This run uses the IHP SG13G2 PDK with a modified .lib file. The gates' delay, capacitance and power values were changed, so the results differ from those of the original IHP SG13G2. The other PDK files (.lef, .gds, wire RC) are unchanged.

$ cat src/rtl/reservation_station_pkg.sv
// Shared opcode encodings, station entry layout and the broadcast snoop helper.
package reservation_station_pkg;

  localparam int TAG_W = 3;

  localparam logic [4:0] ADD   = 5'h00;
  localparam logic [4:0] SUB   = 5'h01;
  localparam logic [4:0] SLL   = 5'h02;
  localparam logic [4:0] SLT   = 5'h03;
  localparam logic [4:0] SLTU  = 5'h04;
  localparam logic [4:0] XOR   = 5'h05;
  localparam logic [4:0] SRL   = 5'h06;
  localparam logic [4:0] SRA   = 5'h07;
  localparam logic [4:0] OR    = 5'h08;
  localparam logic [4:0] AND   = 5'h09;
  localparam logic [4:0] BEQ   = 5'h0a;
  localparam logic [4:0] BNE   = 5'h0b;
  localparam logic [4:0] BLT   = 5'h0c;
  localparam logic [4:0] BGE   = 5'h0d;
  localparam logic [4:0] BLTU  = 5'h0e;
  localparam logic [4:0] BGEU  = 5'h0f;
  localparam logic [4:0] JALR  = 5'h10;
  localparam logic [4:0] LUI   = 5'h11;
  localparam logic [4:0] LB    = 5'h12;
  localparam logic [4:0] LH    = 5'h13;
  localparam logic [4:0] LW    = 5'h14;
  localparam logic [4:0] LBU   = 5'h15;
  localparam logic [4:0] LHU   = 5'h16;
  localparam logic [4:0] SB    = 5'h17;
  localparam logic [4:0] SH    = 5'h18;
  localparam logic [4:0] SW    = 5'h19;
  localparam logic [4:0] AUIPC = 5'h1a;
  localparam logic [4:0] JAL   = 5'h1b;
  localparam logic [4:0] JAL_C = 5'h1c;
  localparam logic [4:0] NOP   = 5'h1f;

  typedef struct packed {
    logic             valid;
    logic [4:0]       op;
    logic [31:0]      vj;
    logic [31:0]      vk;
    logic [TAG_W-1:0] qj;
    logic [TAG_W-1:0] qk;
    logic [31:0]      imm;
    logic [TAG_W-1:0] tag;
    logic             br;
  } rs_entry_t;

  // Returns {q, v}; ALU broadcast wins over memory when both carry the awaited tag.
  function automatic logic [TAG_W+31:0] snoop(
    input logic [TAG_W-1:0] q,     input logic [31:0] v,
    input logic [TAG_W-1:0] a_num, input logic [31:0] a_val,
    input logic [TAG_W-1:0] m_num, input logic [31:0] m_val);
    if (q != '0 && q == a_num)      return {{TAG_W{1'b0}}, a_val};
    else if (q != '0 && q == m_num) return {{TAG_W{1'b0}}, m_val};
    else                            return {q, v};
  endfunction

endpackage

$ cat src/rtl/reservation_station_if.sv
// ROB issue side, memory broadcast and ALU result bus of the reservation station.
interface reservation_station_if;
  import reservation_station_pkg::*;

  logic             flush;
  logic [4:0]       op_in;
  logic [31:0]      value1_in;
  logic [31:0]      value2_in;
  logic [TAG_W-1:0] query1_in;
  logic [TAG_W-1:0] query2_in;
  logic [31:0]      imm_in;
  logic [TAG_W-1:0] target_in;
  logic             is_branch_in;
  logic [TAG_W-1:0] mem_num;
  logic [31:0]      mem_value;
  logic             rs_full;
  logic [TAG_W-1:0] alu_num;
  logic [31:0]      alu_value;
  logic             is_branch;

  modport master (
    output flush, op_in, value1_in, value2_in, query1_in, query2_in, imm_in,
           target_in, is_branch_in, mem_num, mem_value,
    input  rs_full, alu_num, alu_value, is_branch
  );

  modport slave (
    input  flush, op_in, value1_in, value2_in, query1_in, query2_in, imm_in,
           target_in, is_branch_in, mem_num, mem_value,
    output rs_full, alu_num, alu_value, is_branch
  );
endinterface

$ cat src/rtl/reservation_station_alu.sv
// rs_alu: purely combinational integer/branch/JALR evaluation for one op.
module rs_alu
  import reservation_station_pkg::*;
(
  input  logic [4:0]  op,
  input  logic [31:0] a,
  input  logic [31:0] b,
  input  logic [31:0] imm,
  output logic [31:0] value
);
  always_comb begin
    value = '0;
    case (op)
      ADD:  value = a + b;
      SUB:  value = a - b;
      SLL:  value = a << b[4:0];
      SLT:  value = {31'b0, $signed(a) < $signed(b)};
      SLTU: value = {31'b0, a < b};
      XOR:  value = a ^ b;
      SRL:  value = a >> b[4:0];
      SRA:  value = $signed(a) >>> b[4:0];
      OR:   value = a | b;
      AND:  value = a & b;
      BEQ:  value = {31'b0, a == b};
      BNE:  value = {31'b0, a != b};
      BLT:  value = {31'b0, $signed(a) < $signed(b)};
      BGE:  value = {31'b0, $signed(a) >= $signed(b)};
      BLTU: value = {31'b0, a < b};
      BGEU: value = {31'b0, a >= b};
      JALR: value = (a + imm) & ~32'd1;
      default: value = '0;
    endcase
  end
endmodule

$ cat src/rtl/reservation_station.sv
// Reservation station: buffers ALU/branch/JALR ops, wakes operands, issues one per cycle.
// Build option RS_OLDEST_FIRST_EN: select the oldest ready entry instead of the lowest index.
module reservation_station
  import reservation_station_pkg::*;
#(
  parameter int DEPTH = 4
) (
  input logic                 clk,
  input logic                 rst_n,
  reservation_station_if.slave bus
);
  localparam int IDX_W = (DEPTH > 1) ? $clog2(DEPTH) : 1;

  rs_entry_t        ent_q [DEPTH];
  rs_entry_t        ent_d [DEPTH];
  rs_entry_t        sel_ent;
  logic [IDX_W-1:0] free_idx, sel_idx;
  logic             free_found, sel_found, issue_ok, rs_full_d;
  logic [31:0]      alu_res;
  int               n_valid;

  logic [TAG_W-1:0] alu_num_q;
  logic [31:0]      alu_value_q;
  logic             is_branch_q, rs_full_q;

`ifdef RS_OLDEST_FIRST_EN
  logic [2:0] age_q [DEPTH];
  logic [2:0] best_age;
`endif

  assign issue_ok = (bus.op_in != NOP) && !(bus.op_in >= LB && bus.op_in <= SW);

  always_comb begin
    free_found = 1'b0;
    free_idx   = '0;
    sel_found  = 1'b0;
    sel_idx    = '0;
`ifdef RS_OLDEST_FIRST_EN
    best_age   = '0;
`endif
    for (int i = 0; i < DEPTH; i++) begin
      if (!ent_q[i].valid && !free_found) begin
        free_found = 1'b1;
        free_idx   = IDX_W'(i);
      end
`ifdef RS_OLDEST_FIRST_EN
      if (ent_q[i].valid && ent_q[i].qj == '0 && ent_q[i].qk == '0 &&
          (!sel_found || age_q[i] > best_age)) begin
        sel_found = 1'b1;
        sel_idx   = IDX_W'(i);
        best_age  = age_q[i];
      end
`else
      if (ent_q[i].valid && ent_q[i].qj == '0 && ent_q[i].qk == '0 && !sel_found) begin
        sel_found = 1'b1;
        sel_idx   = IDX_W'(i);
      end
`endif
    end
  end

  assign sel_ent = ent_q[sel_idx];

  rs_alu u_alu (
    .op    (sel_ent.op),
    .a     (sel_ent.vj),
    .b     (sel_ent.vk),
    .imm   (sel_ent.imm),
    .value (alu_res)
  );

  // Entries are selected from pre-edge state, so a wakeup or issue this edge executes next cycle.
  always_comb begin
    n_valid = 0;
    for (int i = 0; i < DEPTH; i++) begin
      ent_d[i] = ent_q[i];
      if (ent_q[i].valid) begin
        {ent_d[i].qj, ent_d[i].vj} = snoop(ent_q[i].qj, ent_q[i].vj, alu_num_q, alu_value_q,
                                           bus.mem_num, bus.mem_value);
        {ent_d[i].qk, ent_d[i].vk} = snoop(ent_q[i].qk, ent_q[i].vk, alu_num_q, alu_value_q,
                                           bus.mem_num, bus.mem_value);
      end
    end
    if (sel_found) ent_d[sel_idx].valid = 1'b0;
    if (issue_ok && free_found) begin
      ent_d[free_idx].valid = 1'b1;
      ent_d[free_idx].op    = bus.op_in;
      {ent_d[free_idx].qj, ent_d[free_idx].vj} = snoop(bus.query1_in, bus.value1_in, alu_num_q,
                                                       alu_value_q, bus.mem_num, bus.mem_value);
      {ent_d[free_idx].qk, ent_d[free_idx].vk} = snoop(bus.query2_in, bus.value2_in, alu_num_q,
                                                       alu_value_q, bus.mem_num, bus.mem_value);
      ent_d[free_idx].imm   = bus.imm_in;
      ent_d[free_idx].tag   = bus.target_in;
      ent_d[free_idx].br    = bus.is_branch_in;
    end
    for (int i = 0; i < DEPTH; i++) n_valid = n_valid + int'(ent_d[i].valid);
    rs_full_d = (DEPTH - n_valid) <= 1;
  end

  always_ff @(posedge clk) begin
    if (!rst_n || bus.flush) begin
      for (int i = 0; i < DEPTH; i++) ent_q[i] <= '0;
      alu_num_q   <= '0;
      alu_value_q <= '0;
      is_branch_q <= 1'b0;
      rs_full_q   <= 1'b0;
    end else begin
      for (int i = 0; i < DEPTH; i++) ent_q[i] <= ent_d[i];
      rs_full_q <= rs_full_d;
      if (sel_found) begin
        alu_num_q   <= sel_ent.tag;
        alu_value_q <= alu_res;
        is_branch_q <= sel_ent.br;
      end else begin
        alu_num_q   <= '0;
        alu_value_q <= '0;
        is_branch_q <= 1'b0;
      end
    end
  end

`ifdef RS_OLDEST_FIRST_EN
  always_ff @(posedge clk) begin
    for (int i = 0; i < DEPTH; i++) begin
      if (!rst_n || bus.flush || (issue_ok && free_found && free_idx == IDX_W'(i)))
        age_q[i] <= '0;
      else if (ent_q[i].valid && age_q[i] != 3'd7)
        age_q[i] <= age_q[i] + 3'd1;
    end
  end
`endif

  assign bus.alu_num   = alu_num_q;
  assign bus.alu_value = alu_value_q;
  assign bus.is_branch = is_branch_q;
  assign bus.rs_full   = rs_full_q;
endmodule

$ cat src/flat_wrapper.sv
// flat-port wrapper written by rule: the top's interface ports become plain ports
module reservation_station_flat import reservation_station_pkg::*;
#(
  parameter int DEPTH = 4
)
  (clk, rst_n, bus_flush, bus_op_in, bus_value1_in, bus_value2_in, bus_query1_in, bus_query2_in, bus_imm_in, bus_target_in, bus_is_branch_in, bus_mem_num, bus_mem_value, bus_rs_full, bus_alu_num, bus_alu_value, bus_is_branch);
  reservation_station_if bus_i ();
  input logic clk;
  input logic rst_n;
  input wire logic [$bits(bus_i.flush)-1:0] bus_flush;
  input wire logic [$bits(bus_i.op_in)-1:0] bus_op_in;
  input wire logic [$bits(bus_i.value1_in)-1:0] bus_value1_in;
  input wire logic [$bits(bus_i.value2_in)-1:0] bus_value2_in;
  input wire logic [$bits(bus_i.query1_in)-1:0] bus_query1_in;
  input wire logic [$bits(bus_i.query2_in)-1:0] bus_query2_in;
  input wire logic [$bits(bus_i.imm_in)-1:0] bus_imm_in;
  input wire logic [$bits(bus_i.target_in)-1:0] bus_target_in;
  input wire logic [$bits(bus_i.is_branch_in)-1:0] bus_is_branch_in;
  input wire logic [$bits(bus_i.mem_num)-1:0] bus_mem_num;
  input wire logic [$bits(bus_i.mem_value)-1:0] bus_mem_value;
  output wire logic [$bits(bus_i.rs_full)-1:0] bus_rs_full;
  output wire logic [$bits(bus_i.alu_num)-1:0] bus_alu_num;
  output wire logic [$bits(bus_i.alu_value)-1:0] bus_alu_value;
  output wire logic [$bits(bus_i.is_branch)-1:0] bus_is_branch;
  assign bus_i.flush = bus_flush;
  assign bus_i.op_in = bus_op_in;
  assign bus_i.value1_in = bus_value1_in;
  assign bus_i.value2_in = bus_value2_in;
  assign bus_i.query1_in = bus_query1_in;
  assign bus_i.query2_in = bus_query2_in;
  assign bus_i.imm_in = bus_imm_in;
  assign bus_i.target_in = bus_target_in;
  assign bus_i.is_branch_in = bus_is_branch_in;
  assign bus_i.mem_num = bus_mem_num;
  assign bus_i.mem_value = bus_mem_value;
  assign bus_rs_full = bus_i.rs_full;
  assign bus_alu_num = bus_i.alu_num;
  assign bus_alu_value = bus_i.alu_value;
  assign bus_is_branch = bus_i.is_branch;
  reservation_station #(.DEPTH(DEPTH)) u_core (.clk(clk), .rst_n(rst_n), .bus(bus_i));
endmodule
$ cat config.mk
export PLATFORM = ihp-sg13g2
export DESIGN_NAME = reservation_station_flat
export DESIGN_NICKNAME = d
export VERILOG_FILES = /design/src/rtl/reservation_station_pkg.sv /design/src/rtl/reservation_station_if.sv /design/src/rtl/reservation_station_alu.sv /design/src/rtl/reservation_station.sv /design/src/flat_wrapper.sv
export SDC_FILE = /design/constraint.sdc
export NUM_CORES = 2
export LEC_CHECK = 0
export BUFFER_PORTS_ARGS = -buffer_cell sg13g2_buf_2
export CORE_MARGIN = 20
export CORE_UTILIZATION = 65
export CTS_CLUSTER_DIAMETER = 200
export DETAILED_ROUTE_END_ITERATION = 8
export LIB_FILES = /design/modified/sg13g2_stdcell_typ_1p20V_25C.lib
export PLACE_DENSITY_LB_ADDON = 0.3
export SLEW_MARGIN = 20
export SYNTH_ARGS = -nofsm -noshare
export SYNTH_HDL_FRONTEND = slang
export SYNTH_HIERARCHICAL = 1
export SYNTH_SLANG_ARGS = --single-unit
export TNS_END_PERCENT = 50
$ cat constraint.sdc
create_clock -name clk -period 5.1 [get_ports clk]
set_input_delay 0.765 -clock clk [delete_from_list [all_inputs] [get_ports clk]]
set_output_delay 0.765 -clock clk [all_outputs]
set_load 0.01 [all_outputs]
$ cat ihp-sg13g2_excerpts/config.mk
# Excerpt of ihp-sg13g2/config.mk
# A value set with ?= is a default, which the design's own settings replace.
export DONT_USE_CELLS += \
sg13g2_lgcp_1 \
sg13g2_sighold \
sg13g2_slgcp_1 \
sg13g2_dfrbp_2
export MIN_ROUTING_LAYER    ?= Metal2
export MAX_ROUTING_LAYER    ?= Metal5
$ cat ihp-sg13g2_excerpts/tech.lef
# Excerpt of ihp-sg13g2/lef/sg13g2_tech.lef
LAYER Metal1
  TYPE ROUTING ;
  DIRECTION HORIZONTAL ;
  PITCH 0.42 ;
  WIDTH 0.16 ;
END Metal1
LAYER Metal2
  TYPE ROUTING ;
  DIRECTION VERTICAL ;
  PITCH 0.48 ;
  WIDTH 0.20 ;
END Metal2
LAYER Metal3
  TYPE ROUTING ;
  DIRECTION HORIZONTAL ;
  PITCH 0.42 ;
  WIDTH 0.20 ;
END Metal3
LAYER Metal4
  TYPE ROUTING ;
  DIRECTION VERTICAL ;
  PITCH 0.48 ;
  WIDTH 0.20 ;
END Metal4
LAYER Metal5
  TYPE ROUTING ;
  DIRECTION HORIZONTAL ;
  PITCH 0.42 ;
  WIDTH 0.20 ;
END Metal5
# Excerpt of ihp-sg13g2/lef/sg13g2_stdcell.lef
SITE CoreSite
  CLASS CORE ;
  SIZE 0.48 BY 3.78 ;
END CoreSite
$ cat ihp-sg13g2_excerpts/setRC.tcl
# Excerpt of ihp-sg13g2/setRC.tcl
# Resistance in kohm and capacitance in pF, per um of wire. Final timing uses extracted values instead.
set_layer_rc -layer Metal2 -resistance 2.53519E-03 -capacitance 1.69121E-04
set_layer_rc -layer Metal3 -resistance 1.54329E-03 -capacitance 1.82832E-04
set_layer_rc -layer Metal4 -resistance 6.31424E-04 -capacitance 1.66454E-04
set_layer_rc -layer Metal5 -resistance 6.84051E-04 -capacitance 8.57431E-05
set_wire_rc -signal -resistance 2.07259E-03 -capacitance 1.73072E-04
set_wire_rc -clock -resistance 2.48603E-03 -capacitance 1.44812E-04
$ cat ihp-sg13g2_excerpts/modified/cells.lib
/* modified .lib: these are not the original PDK's values */
/* An excerpt, not the whole library; the values are the modified ones that the flow read. It holds,
   for a selection of cell families, the type with the most total area after synthesis. Some cells
   of the worst setup path after layout are included. Delay tables are given for some arcs of that
   path, cut to the rows and columns near its slews and loads. Where several tables fit an arc's
   edges, the slowest sets its delay; tables that set no delay on this path are left out. Further
   tables are examples, with their first few index points only. Everything else is left out. */
/* /design/modified/sg13g2_stdcell_typ_1p20V_25C.lib (modified) */
library (sg13g2_stdcell_typ_1p20V_25C) {
  delay_model : table_lookup;
  capacitive_load_unit (1,pf);
  leakage_power_unit : "1pW";
  time_unit : "1ns";
  voltage_unit : "1V";
  input_threshold_pct_fall : 50;
  input_threshold_pct_rise : 50;
  nom_voltage : 1.2;
  output_threshold_pct_fall : 50;
  output_threshold_pct_rise : 50;
  slew_lower_threshold_pct_fall : 20;
  slew_lower_threshold_pct_rise : 20;
  slew_upper_threshold_pct_fall : 80;
  slew_upper_threshold_pct_rise : 80;
  power_lut_template (POWER_7x7ds1) {
    variable_1 : input_transition_time;
    variable_2 : total_output_net_capacitance;
  }
  lu_table_template (TIMING_DELAY_7x7ds1) {
    variable_1 : input_net_transition;
    variable_2 : total_output_net_capacitance;
  }
  power_lut_template (passive_POWER_7x1ds1) {
    variable_1 : input_transition_time;
  }
  cell (sg13g2_a21oi_1) {
    area : 9.072;
    cell_leakage_power : 108.753;
    pin (Y) {
      direction : "output";
      function : "!((A1*A2)+B1)";
      max_capacitance : 0.3;
      timing () {
        related_pin : "A2";
        timing_sense : negative_unate;
        timing_type : combinational;
        cell_fall (TIMING_DELAY_7x7ds1) {
          index_1 ("0.0966, 0.174, 0.3294");
          index_2 ("0.001, 0.0234, 0.039");
          values ( \
            "0.0761515, 0.184362, 0.25213", \
            "0.0960287, 0.218319, 0.288815", \
            "0.123675, 0.27432, 0.353005" \
          );
        }
      }
    }
    pin (A1) {
      direction : "input";
      capacitance : 0.00244128;
    }
    pin (A2) {
      direction : "input";
      capacitance : 0.00247009;
    }
    pin (B1) {
      direction : "input";
      capacitance : 0.00233141;
    }
  }
  cell (sg13g2_and2_1) {
    area : 9.072;
    cell_leakage_power : 170.636;
    pin (X) {
      direction : "output";
      function : "(A*B)";
      max_capacitance : 0.3;
      timing () {
        related_pin : "A";
        timing_sense : positive_unate;
        timing_type : combinational;
        cell_rise (TIMING_DELAY_7x7ds1) {
          index_1 ("0.0186, 0.0966");
          index_2 ("0.001, 0.0234");
          values ( \
            "0.0424304, 0.0864525", \
            "0.0630318, 0.107677" \
          );
        }
      }
    }
    pin (A) {
      direction : "input";
      capacitance : 0.0021866;
    }
    pin (B) {
      direction : "input";
      capacitance : 0.00218106;
    }
  }
  cell (sg13g2_buf_1) {
    area : 7.2576;
    cell_leakage_power : 87.1504;
    pin (X) {
      direction : "output";
      function : "A";
      max_capacitance : 0.3;
      timing () {
        related_pin : "A";
        timing_sense : positive_unate;
        timing_type : combinational;
        cell_rise (TIMING_DELAY_7x7ds1) {
          index_1 ("0.0186, 0.0966, 0.174, 0.3294");
          index_2 ("0.039, 0.0648, 0.108, 0.18");
          values ( \
            "0.108046, 0.156957, 0.238659, 0.374828", \
            "0.131155, 0.179989, 0.261816, 0.39792", \
            "0.145753, 0.19467, 0.276387, 0.412697", \
            "0.167406, 0.216102, 0.297724, 0.433901" \
          );
        }
      }
    }
    pin (A) {
      direction : "input";
      capacitance : 0.00219549;
    }
  }
  cell (sg13g2_dfrbpq_1) {
    area : 48.9888;
    cell_leakage_power : 622.83;
    pin (Q) {
      direction : "output";
      function : "IQ";
      max_capacitance : 0.3;
      timing () {
        related_pin : "CLK";
        timing_sense : non_unate;
        timing_type : rising_edge;
        cell_fall (TIMING_DELAY_7x7ds1) {
          index_1 ("0.0186, 0.0966");
          index_2 ("0.0234, 0.039");
          values ( \
            "0.127562, 0.148676", \
            "0.15058, 0.171778" \
          );
        }
      }
    }
    pin (CLK) {
      direction : "input";
      capacitance : 0.00218805;
      internal_power () {
        rise_power (passive_POWER_7x1ds1) {
          index_1 ("0.0186, 0.0966");
          values ( \
            "0.0122619, 0.0118332" \
          );
        }
      }
    }
    pin (D) {
      direction : "input";
      capacitance : 0.0011215;
    }
    pin (RESET_B) {
      direction : "input";
      capacitance : 0.00401846;
    }
    ff (IQ,IQN) {
      clear : "RESET_B'";
      clocked_on : "CLK";
      next_state : "D";
    }
  }
  cell (sg13g2_inv_1) {
    area : 5.4432;
    cell_leakage_power : 69.3035;
    pin (Y) {
      direction : "output";
      function : "!(A)";
      max_capacitance : 0.3;
      timing () {
        related_pin : "A";
        timing_sense : negative_unate;
        timing_type : combinational;
        cell_rise (TIMING_DELAY_7x7ds1) {
          index_1 ("0.0186, 0.0966, 0.174");
          index_2 ("0.001, 0.0234, 0.039");
          values ( \
            "0.0148066, 0.0611258, 0.0922586", \
            "0.02868, 0.0917129, 0.124086", \
            "0.0356107, 0.115942, 0.152091" \
          );
        }
      }
    }
    pin (A) {
      direction : "input";
      capacitance : 0.00255203;
    }
  }
  cell (sg13g2_mux2_1) {
    area : 18.144;
    cell_leakage_power : 327.631;
    pin (X) {
      direction : "output";
      function : "(!S*A0)+(S*A1)";
      max_capacitance : 0.3;
      timing () {
        related_pin : "A0";
        timing_sense : positive_unate;
        timing_type : combinational;
        cell_fall (TIMING_DELAY_7x7ds1) {
          index_1 ("0.0186, 0.0966");
          index_2 ("0.001, 0.0234, 0.039, 0.0648");
          values ( \
            "0.0719172, 0.126996, 0.154729, 0.197978", \
            "0.0952994, 0.151185, 0.179056, 0.22232" \
          );
        }
      }
      internal_power () {
        related_pin : "S";
        rise_power (POWER_7x7ds1) {
          index_1 ("0.0186, 0.0966");
          index_2 ("0.001, 0.0234, 0.039");
          values ( \
            "0.00553683, 0.005769, 0.00578577", \
            "0.00548111, 0.00570151, 0.00573713" \
          );
        }
      }
    }
    pin (A0) {
      direction : "input";
      capacitance : 0.00250249;
    }
    pin (A1) {
      direction : "input";
      capacitance : 0.00259615;
    }
    pin (S) {
      direction : "input";
      capacitance : 0.00454528;
    }
  }
  cell (sg13g2_nand2_1) {
    area : 7.2576;
    cell_leakage_power : 79.6207;
    pin (Y) {
      direction : "output";
      function : "!(A*B)";
      max_capacitance : 0.3;
    }
    pin (A) {
      direction : "input";
      capacitance : 0.00230874;
    }
    pin (B) {
      direction : "input";
      capacitance : 0.0023825;
    }
  }
  cell (sg13g2_nand3_1) {
    area : 9.072;
    pin (Y) {
      direction : "output";
      function : "!(A*B*C)";
      max_capacitance : 0.3;
      timing () {
        related_pin : "C";
        timing_sense : negative_unate;
        timing_type : combinational;
        cell_rise (TIMING_DELAY_7x7ds1) {
          index_1 ("0.0186, 0.0966");
          index_2 ("0.001, 0.0234");
          values ( \
            "0.0194597, 0.0594543", \
            "0.0382872, 0.086547" \
          );
        }
      }
    }
    pin (A) {
      direction : "input";
      capacitance : 0.00230382;
    }
    pin (B) {
      direction : "input";
      capacitance : 0.00240759;
    }
    pin (C) {
      direction : "input";
      capacitance : 0.00238334;
    }
  }
  cell (sg13g2_nor2_1) {
    area : 7.2576;
    cell_leakage_power : 106.142;
    pin (Y) {
      direction : "output";
      function : "!(A+B)";
      max_capacitance : 0.3;
    }
    pin (A) {
      direction : "input";
      capacitance : 0.00328393;
    }
    pin (B) {
      direction : "input";
      capacitance : 0.00315258;
    }
  }
  cell (sg13g2_nor3_2) {
    area : 16.3296;
    pin (Y) {
      direction : "output";
      function : "!(A+B+C)";
      max_capacitance : 0.6;
      timing () {
        related_pin : "B";
        timing_sense : negative_unate;
        timing_type : combinational;
        cell_fall (TIMING_DELAY_7x7ds1) {
          index_1 ("0.174, 0.3294");
          index_2 ("0.001, 0.0468, 0.078");
          values ( \
            "0.0442628, 0.105102, 0.13319", \
            "0.0573256, 0.14025, 0.17595" \
          );
        }
      }
    }
    pin (A) {
      direction : "input";
      capacitance : 0.00622047;
    }
    pin (B) {
      direction : "input";
      capacitance : 0.00621194;
    }
    pin (C) {
      direction : "input";
      capacitance : 0.0060176;
    }
  }
  cell (sg13g2_o21ai_1) {
    area : 9.072;
    cell_leakage_power : 196.292;
    pin (Y) {
      direction : "output";
      function : "!((A1+A2)*B1)";
      max_capacitance : 0.3;
      timing () {
        related_pin : "A1";
        timing_sense : negative_unate;
        timing_type : combinational;
        cell_fall (TIMING_DELAY_7x7ds1) {
          index_1 ("0.6408, 1.263");
          index_2 ("0.0234, 0.039, 0.0648");
          values ( \
            "0.197075, 0.251921, 0.330595", \
            "0.259879, 0.331611, 0.429971" \
          );
        }
      }
      internal_power () {
        related_pin : "B1";
        rise_power (POWER_7x7ds1) {
          index_1 ("0.0186, 0.0966, 0.174");
          index_2 ("0.001, 0.0234, 0.039");
          values ( \
            "0.00117378, 0.00152972, 0.00152444", \
            "0.00106748, 0.00136613, 0.00139314", \
            "0.00117025, 0.00126587, 0.00136038" \
          );
        }
      }
    }
    pin (A1) {
      direction : "input";
      capacitance : 0.00273096;
    }
    pin (A2) {
      direction : "input";
      capacitance : 0.00270589;
    }
    pin (B1) {
      direction : "input";
      capacitance : 0.0025998;
    }
  }
  cell (sg13g2_or2_1) {
    area : 9.072;
    cell_leakage_power : 104.554;
    pin (X) {
      direction : "output";
      function : "(A+B)";
      max_capacitance : 0.3;
    }
    pin (A) {
      direction : "input";
      capacitance : 0.00232062;
    }
    pin (B) {
      direction : "input";
      capacitance : 0.00215929;
    }
  }
  cell (sg13g2_or3_1) {
    area : 12.7008;
    pin (X) {
      direction : "output";
      function : "(A+B+C)";
      max_capacitance : 0.3;
      timing () {
        related_pin : "A";
        timing_sense : positive_unate;
        timing_type : combinational;
        cell_fall (TIMING_DELAY_7x7ds1) {
          index_1 ("0.0186, 0.0966");
          index_2 ("0.001, 0.0234, 0.039");
          values ( \
            "0.079779, 0.124745, 0.147469", \
            "0.0959838, 0.141043, 0.163981" \
          );
        }
      }
    }
    pin (A) {
      direction : "input";
      capacitance : 0.00243858;
    }
    pin (B) {
      direction : "input";
      capacitance : 0.00237597;
    }
    pin (C) {
      direction : "input";
      capacitance : 0.0022589;
    }
  }
  cell (sg13g2_tiehi) {
    area : 7.2576;
    cell_leakage_power : 63.292;
    pin (L_HI) {
      direction : "output";
      function : "1";
    }
  }
  cell (sg13g2_xnor2_1) {
    area : 14.5152;
    cell_leakage_power : 212.296;
    pin (Y) {
      direction : "output";
      function : "!(A^B)";
      max_capacitance : 0.3;
      timing () {
        related_pin : "A";
        timing_sense : positive_unate;
        timing_type : combinational;
        when : "B";
        cell_rise (TIMING_DELAY_7x7ds1) {
          index_1 ("0.0186, 0.0966");
          index_2 ("0.001, 0.0234");
          values ( \
            "0.0721956, 0.139494", \
            "0.102871, 0.171144" \
          );
        }
      }
    }
    pin (A) {
      direction : "input";
      capacitance : 0.00646506;
    }
    pin (B) {
      direction : "input";
      capacitance : 0.00585156;
    }
  }
}
(results with the modified .lib)
# The excerpt's cells in the synthesized netlist
[synth_cell_usage]
columns = ["cell", "count", "total_area_um2"]
rows = [
  ["dfrbpq_1", 485, 23759.6],
  ["mux2_1", 533, 9670.8],
  ["o21ai_1", 619, 5615.6],
  ["a21oi_1", 540, 4898.9],
  ["nand2_1", 675, 4898.9],
  ["buf_1", 449, 3258.7],
  ["nor2_1", 406, 2946.6],
  ["nand3_1", 325, 2948.4],
  ["xnor2_1", 112, 1625.7],
  ["inv_1", 168, 914.5],
  ["and2_1", 99, 898.1],
  ["or2_1", 40, 362.9],
  ["or3_1", 14, 177.8],
  ["nor3_2", 1, 16.3],
  ["tiehi", 1, 7.3],
  ["types not in the excerpt (27)", 1383, 17538.6],
  ["total", 5850, 79538.5],
]

# Slew, load and delay along the final worst setup path
# With extracted wires. A load is pins plus wire; the timer also models wire resistance, so a delay can differ from the table's value at that load.
[layout_launch]
kind = "reg2reg"
launch_clock_arrival_ns = 0.2130
[layout_arcs]
columns = ["cell", "pins", "edges", "input_wire_delay_ns", "in_slew_ns", "fanout", "load_pF", "arc_delay_ns", "out_arrival_ns"]
rows = [
  ["dfrbpq_1", "CLK -> Q", "rise -> fall", 0.0000, 0.0163, 5, 0.0302, 0.1360, 0.3490],
  ["or3_1", "A -> X", "fall -> fall", 0.0003, 0.0599, 2, 0.0088, 0.1040, 0.4533],
  ["or4_1", "C -> X", "fall -> fall", 0.0001, 0.0301, 5, 0.0162, 0.1371, 0.5905],
  ["nor2_1", "B -> Y", "fall -> rise", 0.0002, 0.0512, 7, 0.0606, 0.2568, 0.8474],
  ["nand2b_1", "A_N -> Y", "rise -> rise", 0.0007, 0.3275, 8, 0.0881, 0.2340, 1.0822],
  ["buf_1", "A -> X", "rise -> rise", 0.0082, 0.2267, 8, 0.0716, 0.2137, 1.3041],
  ["buf_1", "A -> X", "rise -> rise", 0.0006, 0.2009, 8, 0.0557, 0.1806, 1.4853],
  ["buf_1", "A -> X", "rise -> rise", 0.0010, 0.1574, 8, 0.0619, 0.1854, 1.6718],
  ["mux2_1", "S -> X", "rise -> fall", 0.0011, 0.1744, 1, 0.0034, 0.1483, 1.8212],
  ["mux2_1", "A0 -> X", "fall -> fall", 0.0000, 0.0267, 5, 0.0242, 0.1306, 1.9518],
  ["and2_1", "A -> X", "fall -> fall", 0.0007, 0.0687, 3, 0.0122, 0.0680, 2.0205],
  ["a221oi_1", "C1 -> Y", "fall -> rise", 0.0001, 0.0314, 1, 0.0057, 0.1056, 2.1262],
  ["a21oi_1", "A2 -> Y", "rise -> fall", 0.0001, 0.1443, 2, 0.0089, 0.1296, 2.2559],
  ["and2_1", "B -> X", "fall -> fall", 0.0001, 0.0847, 2, 0.0076, 0.0697, 2.3257],
  ["a221oi_1", "A2 -> Y", "fall -> rise", 0.0000, 0.0223, 6, 0.0510, 0.5888, 2.9145],
  ["o21ai_1", "A1 -> Y", "rise -> fall", 0.0030, 0.7130, 6, 0.0381, 0.2569, 3.1745],
  ["a221oi_1", "A1 -> Y", "fall -> rise", 0.0013, 0.1954, 1, 0.0087, 0.2413, 3.4170],
  ["nor3_2", "B -> Y", "rise -> fall", 0.0001, 0.1794, 6, 0.0316, 0.0854, 3.5025],
  ["a21oi_2", "A1 -> Y", "fall -> rise", 0.0008, 0.0600, 3, 0.0156, 0.1052, 3.6086],
  ["xnor2_1", "A -> Y", "rise -> rise", 0.0001, 0.0943, 1, 0.0041, 0.1113, 3.7200],
  ["nand2_1", "B -> Y", "rise -> fall", 0.0000, 0.0834, 1, 0.0027, 0.0393, 3.7593],
  ["nand3_1", "C -> Y", "fall -> rise", 0.0000, 0.0272, 1, 0.0030, 0.0252, 3.7845],
  ["and2_1", "A -> X", "rise -> rise", 0.0000, 0.0244, 1, 0.0015, 0.0449, 3.8294],
]
[layout_path_end]
t_arrival_ns = 3.8294
required_ns = 5.2473
path_slack_ns = 1.4179

(results with the modified .lib)
==> flow_summary.ini <==
[run_status]
outcome = finished, violations left
violations = fanout limit

[global_routing]
grt-busiest-layer = Metal2
antenna_found_initial = 0
grtUsagemetal3_pct = 31.4
use_metal2_pct = 42.0
grt_max_degree = 17
grt_remaining_overflow = 0
metal4_usage_pct = 3.19
grt_pass1_vias = 43719
grt.total_usage_pct = 19.0
grt_pass1_wl_mm = 336

[logic_synthesis]
synth-main-ff-cell = dfrbpq_1
syn_inst = 5850
ys_seq_elements = 485
yosysWarnings = 5
yosysUniqueCellTypes = 42
synthTopCellsByArea = dfrbpq_1, mux2_1, o21ai_1
synth_top_area_share_pct = 29.9
seq_area_frac_synth_pct = 29.9
syn_area_per_cell_sq_um = 13.6
yosysTopAreaCell = dfrbpq_1
synth_area_sq_mm = 0.0795
synthTopCellsByCount = nand2_1, o21ai_1, a21oi_1
post-synth-top-count-cell = nand2_1

[timing]
finalSetupViolations = 0
slew_headroom_pct = 71.6
rsz0062_at_grt = no
timing.fmax_ghz = 0.272
fin_crit_ns = 3.68
finClkSkew_ns = 0.00864
period_share_pct = 72.2
hold_viol_final = 0
slew_violations = 0
worstMarginPinSlew_ns = 0.713
final.setup.tns_ns = 0
fin_ws_ns = 1.42
drv_fanout = 1

[setup_path]
crit_arrival_ns = 3.83
start_kind = flop
critPathKind = flop to flop
crit_fanout = 8
crit_slowest_cell = a221oi_1
max_stage_delay_ns = 0.59
crit_required_ns = 5.25
cp-end-kind = flop
crit_chain = or3_1 -> or4_1 -> nor2_1 -> nand2b_1 -> buf_1 -> buf_1 -> buf_1 -> mux2_1 -> mux2_1 -> and2_1 -> a221oi_1 -> a21oi_1 -> and2_1 -> a221oi_1 -> o21ai_1 -> a221oi_1 -> nor3_2 -> a21oi_2 -> xnor2_1 -> nand2_1 -> nand3_1 -> and2_1

[drt]
drt_iter0_markers = 4923
drc = 0
drtPass1Iterations = 7
totalWireLength_mm = 230
wl_metal4_mm = 29.8
vias = 46849
wl_metal3_mm = 104
routedWlPerCell_microns = 35.8
ant_nets = 0
vias_per_cell = 7.28
metal2_length_mm = 93.0

[finish]
seq_area_sq_mm = 0.0238
finalNetCount = 6585
area_delta_synth_final_pct = 6.40
utilization_pct = 70.4
drive_gt1_share_pct = 5.30
multi_input_area_sq_mm = 0.0461
n_fill_cell = 6009
antennaDiodeCount = 0

[clock_network]
htreeDepth = 4
clockBufferDepth = 3
clk_pin_slew_ns = 0.02
cts_tree = built
cts_sinks = 485
root_buffer = buf_16
ctsResizeCount = 0
clk_latency_ns = 0.22
cts_hold_buf = 0
cts_buffers = 78
postCtsSetupRepairBufs = 0

[die]
initial_utilization_pct = 66.2
rows = 91
num_tap_cells = 0
dieWidth_microns = 390
die_area_sq_mm = 0.152
coreArea_sq_mm = 0.120
ios = 186
die_y_microns = 390

[pwr]
power_density_mw_per_mm2 = 128
vdd_drop_max_mv = 3.59
total_leakage_power_nw = 2880

[place]
post-place-ws_ns = 1.53
port_buffers = 185
dp.final_hpwl_mm = 187
globalplace.congestion = 0.674

[run]
max-cap-violations = 0

[worst_hold_path]
hp-class = flop to flop
## per-stage QoR
stage          cells  hold WS (ns)  area [sq um]  power (W)
6_report        6438         0.190         84600     0.0108
2_1_floorplan   6334         0.179         83100    0.00686
5_1_grt         6438         0.198         84600     0.0110
4_1_cts         6438         0.191         84600     0.0107
3_3_place_gp    6356         0.184         80900    0.00718
3_5_place_dp    6356         0.188         80900    0.00721
## final cells by class
cell class,instances,share of cell area (%)
clock buffers,82,4.37
inverters,172,1.11
repair buffers,861,7.78
flip-flops and latches,485,28.1
tie cells,485,4.16
multi-input cells,4353,54.5
## critical path, delay by kind of cell (launching register included)
family | cells | cell delay [ns]
compound gates | 6 | 1.44
mux | 2 | 0.28
xor+xnor | 1 | 0.11
flops | 1 | 0.14
buf+inv | 3 | 0.58
simple gates | 10 | 1.07
## where the power goes
part | switching [W] | internal, W | total, W
Clock | 0.00116 | 0.00240 | 0.00356
Combinational | 0.000974 | 0.000426 | 0.00140
Sequential | 0.0000300 | 0.00583 | 0.00586
Total | 0.00217 | 0.00865 | 0.0108
## cell usage in the layout, fill, tap and decap left out, types with 34 or more instances in the layout
master    synthesis  routed
or2_1            40      40
mux2_1          533     533
nor3_1           53      53
and2_1           99      99
nor4_2           34      34
tiehi             1     485
nand2_1         675     675
nand4_1          95      95
a22oi_1         127     127
buf_2           237     185
inv_1           168     168
a21o_1           70      70
o21ai_1         619     619
nand2b_1        154     154
nor2b_1          39      39
a221oi_1        156     156
nor2_1          406     406
dfrbpq_1        485     485
a21oi_1         540     540
xnor2_1         112     112
nor4_1           83      83
buf_1           449     676
buf_16           14      81
nand3_1         325     325
xor2_1           73      73
## sequential cells by signal (all words and copies together), names as in the netlist
name	cells
u_core/bus.alu_num	3
u_core/bus.alu_value	32
u_core/bus.is_branch	1
u_core/ent_q	448
u_core/bus.rs_full	1
## cells by family after synthesis
group	count (synthesis)	share of synthesized area, %
simple gates	2090	22.8
compound gates	1539	19.4
buf+inv	1011	12.1
mux	539	12.4
flops	485	29.9
xor+xnor	185	3.38
other cells	1	0.00912
## per-layer routing
metal,vias up,part of all wire (%)
Metal3,3760,45
Metal4,275,13
Metal5,-,1.4
Metal1,21316,-
Metal2,21498,40
## final timing paths
path | from | to | slack [ns] | cells past startpoint
worst max register to register | u_core/ent_q[1][39]$_SDFF_PP0_ | u_core/bus.alu_value[29]$_SDFF_PP0_ | 1.42 | 22
worst min-delay path | u_core/ent_q[2][35]$_SDFFE_PP0P_ | u_core/ent_q[2][35]$_SDFFE_PP0P_ | 0.19 | 2
worst max-delay path | u_core/ent_q[1][39]$_SDFF_PP0_ | u_core/bus.alu_value[29]$_SDFF_PP0_ | 1.42 | 22
worst min register to register | u_core/ent_q[2][35]$_SDFFE_PP0P_ | u_core/ent_q[2][35]$_SDFFE_PP0P_ | 0.19 | 2
Power figures use the tool's default switching activity.
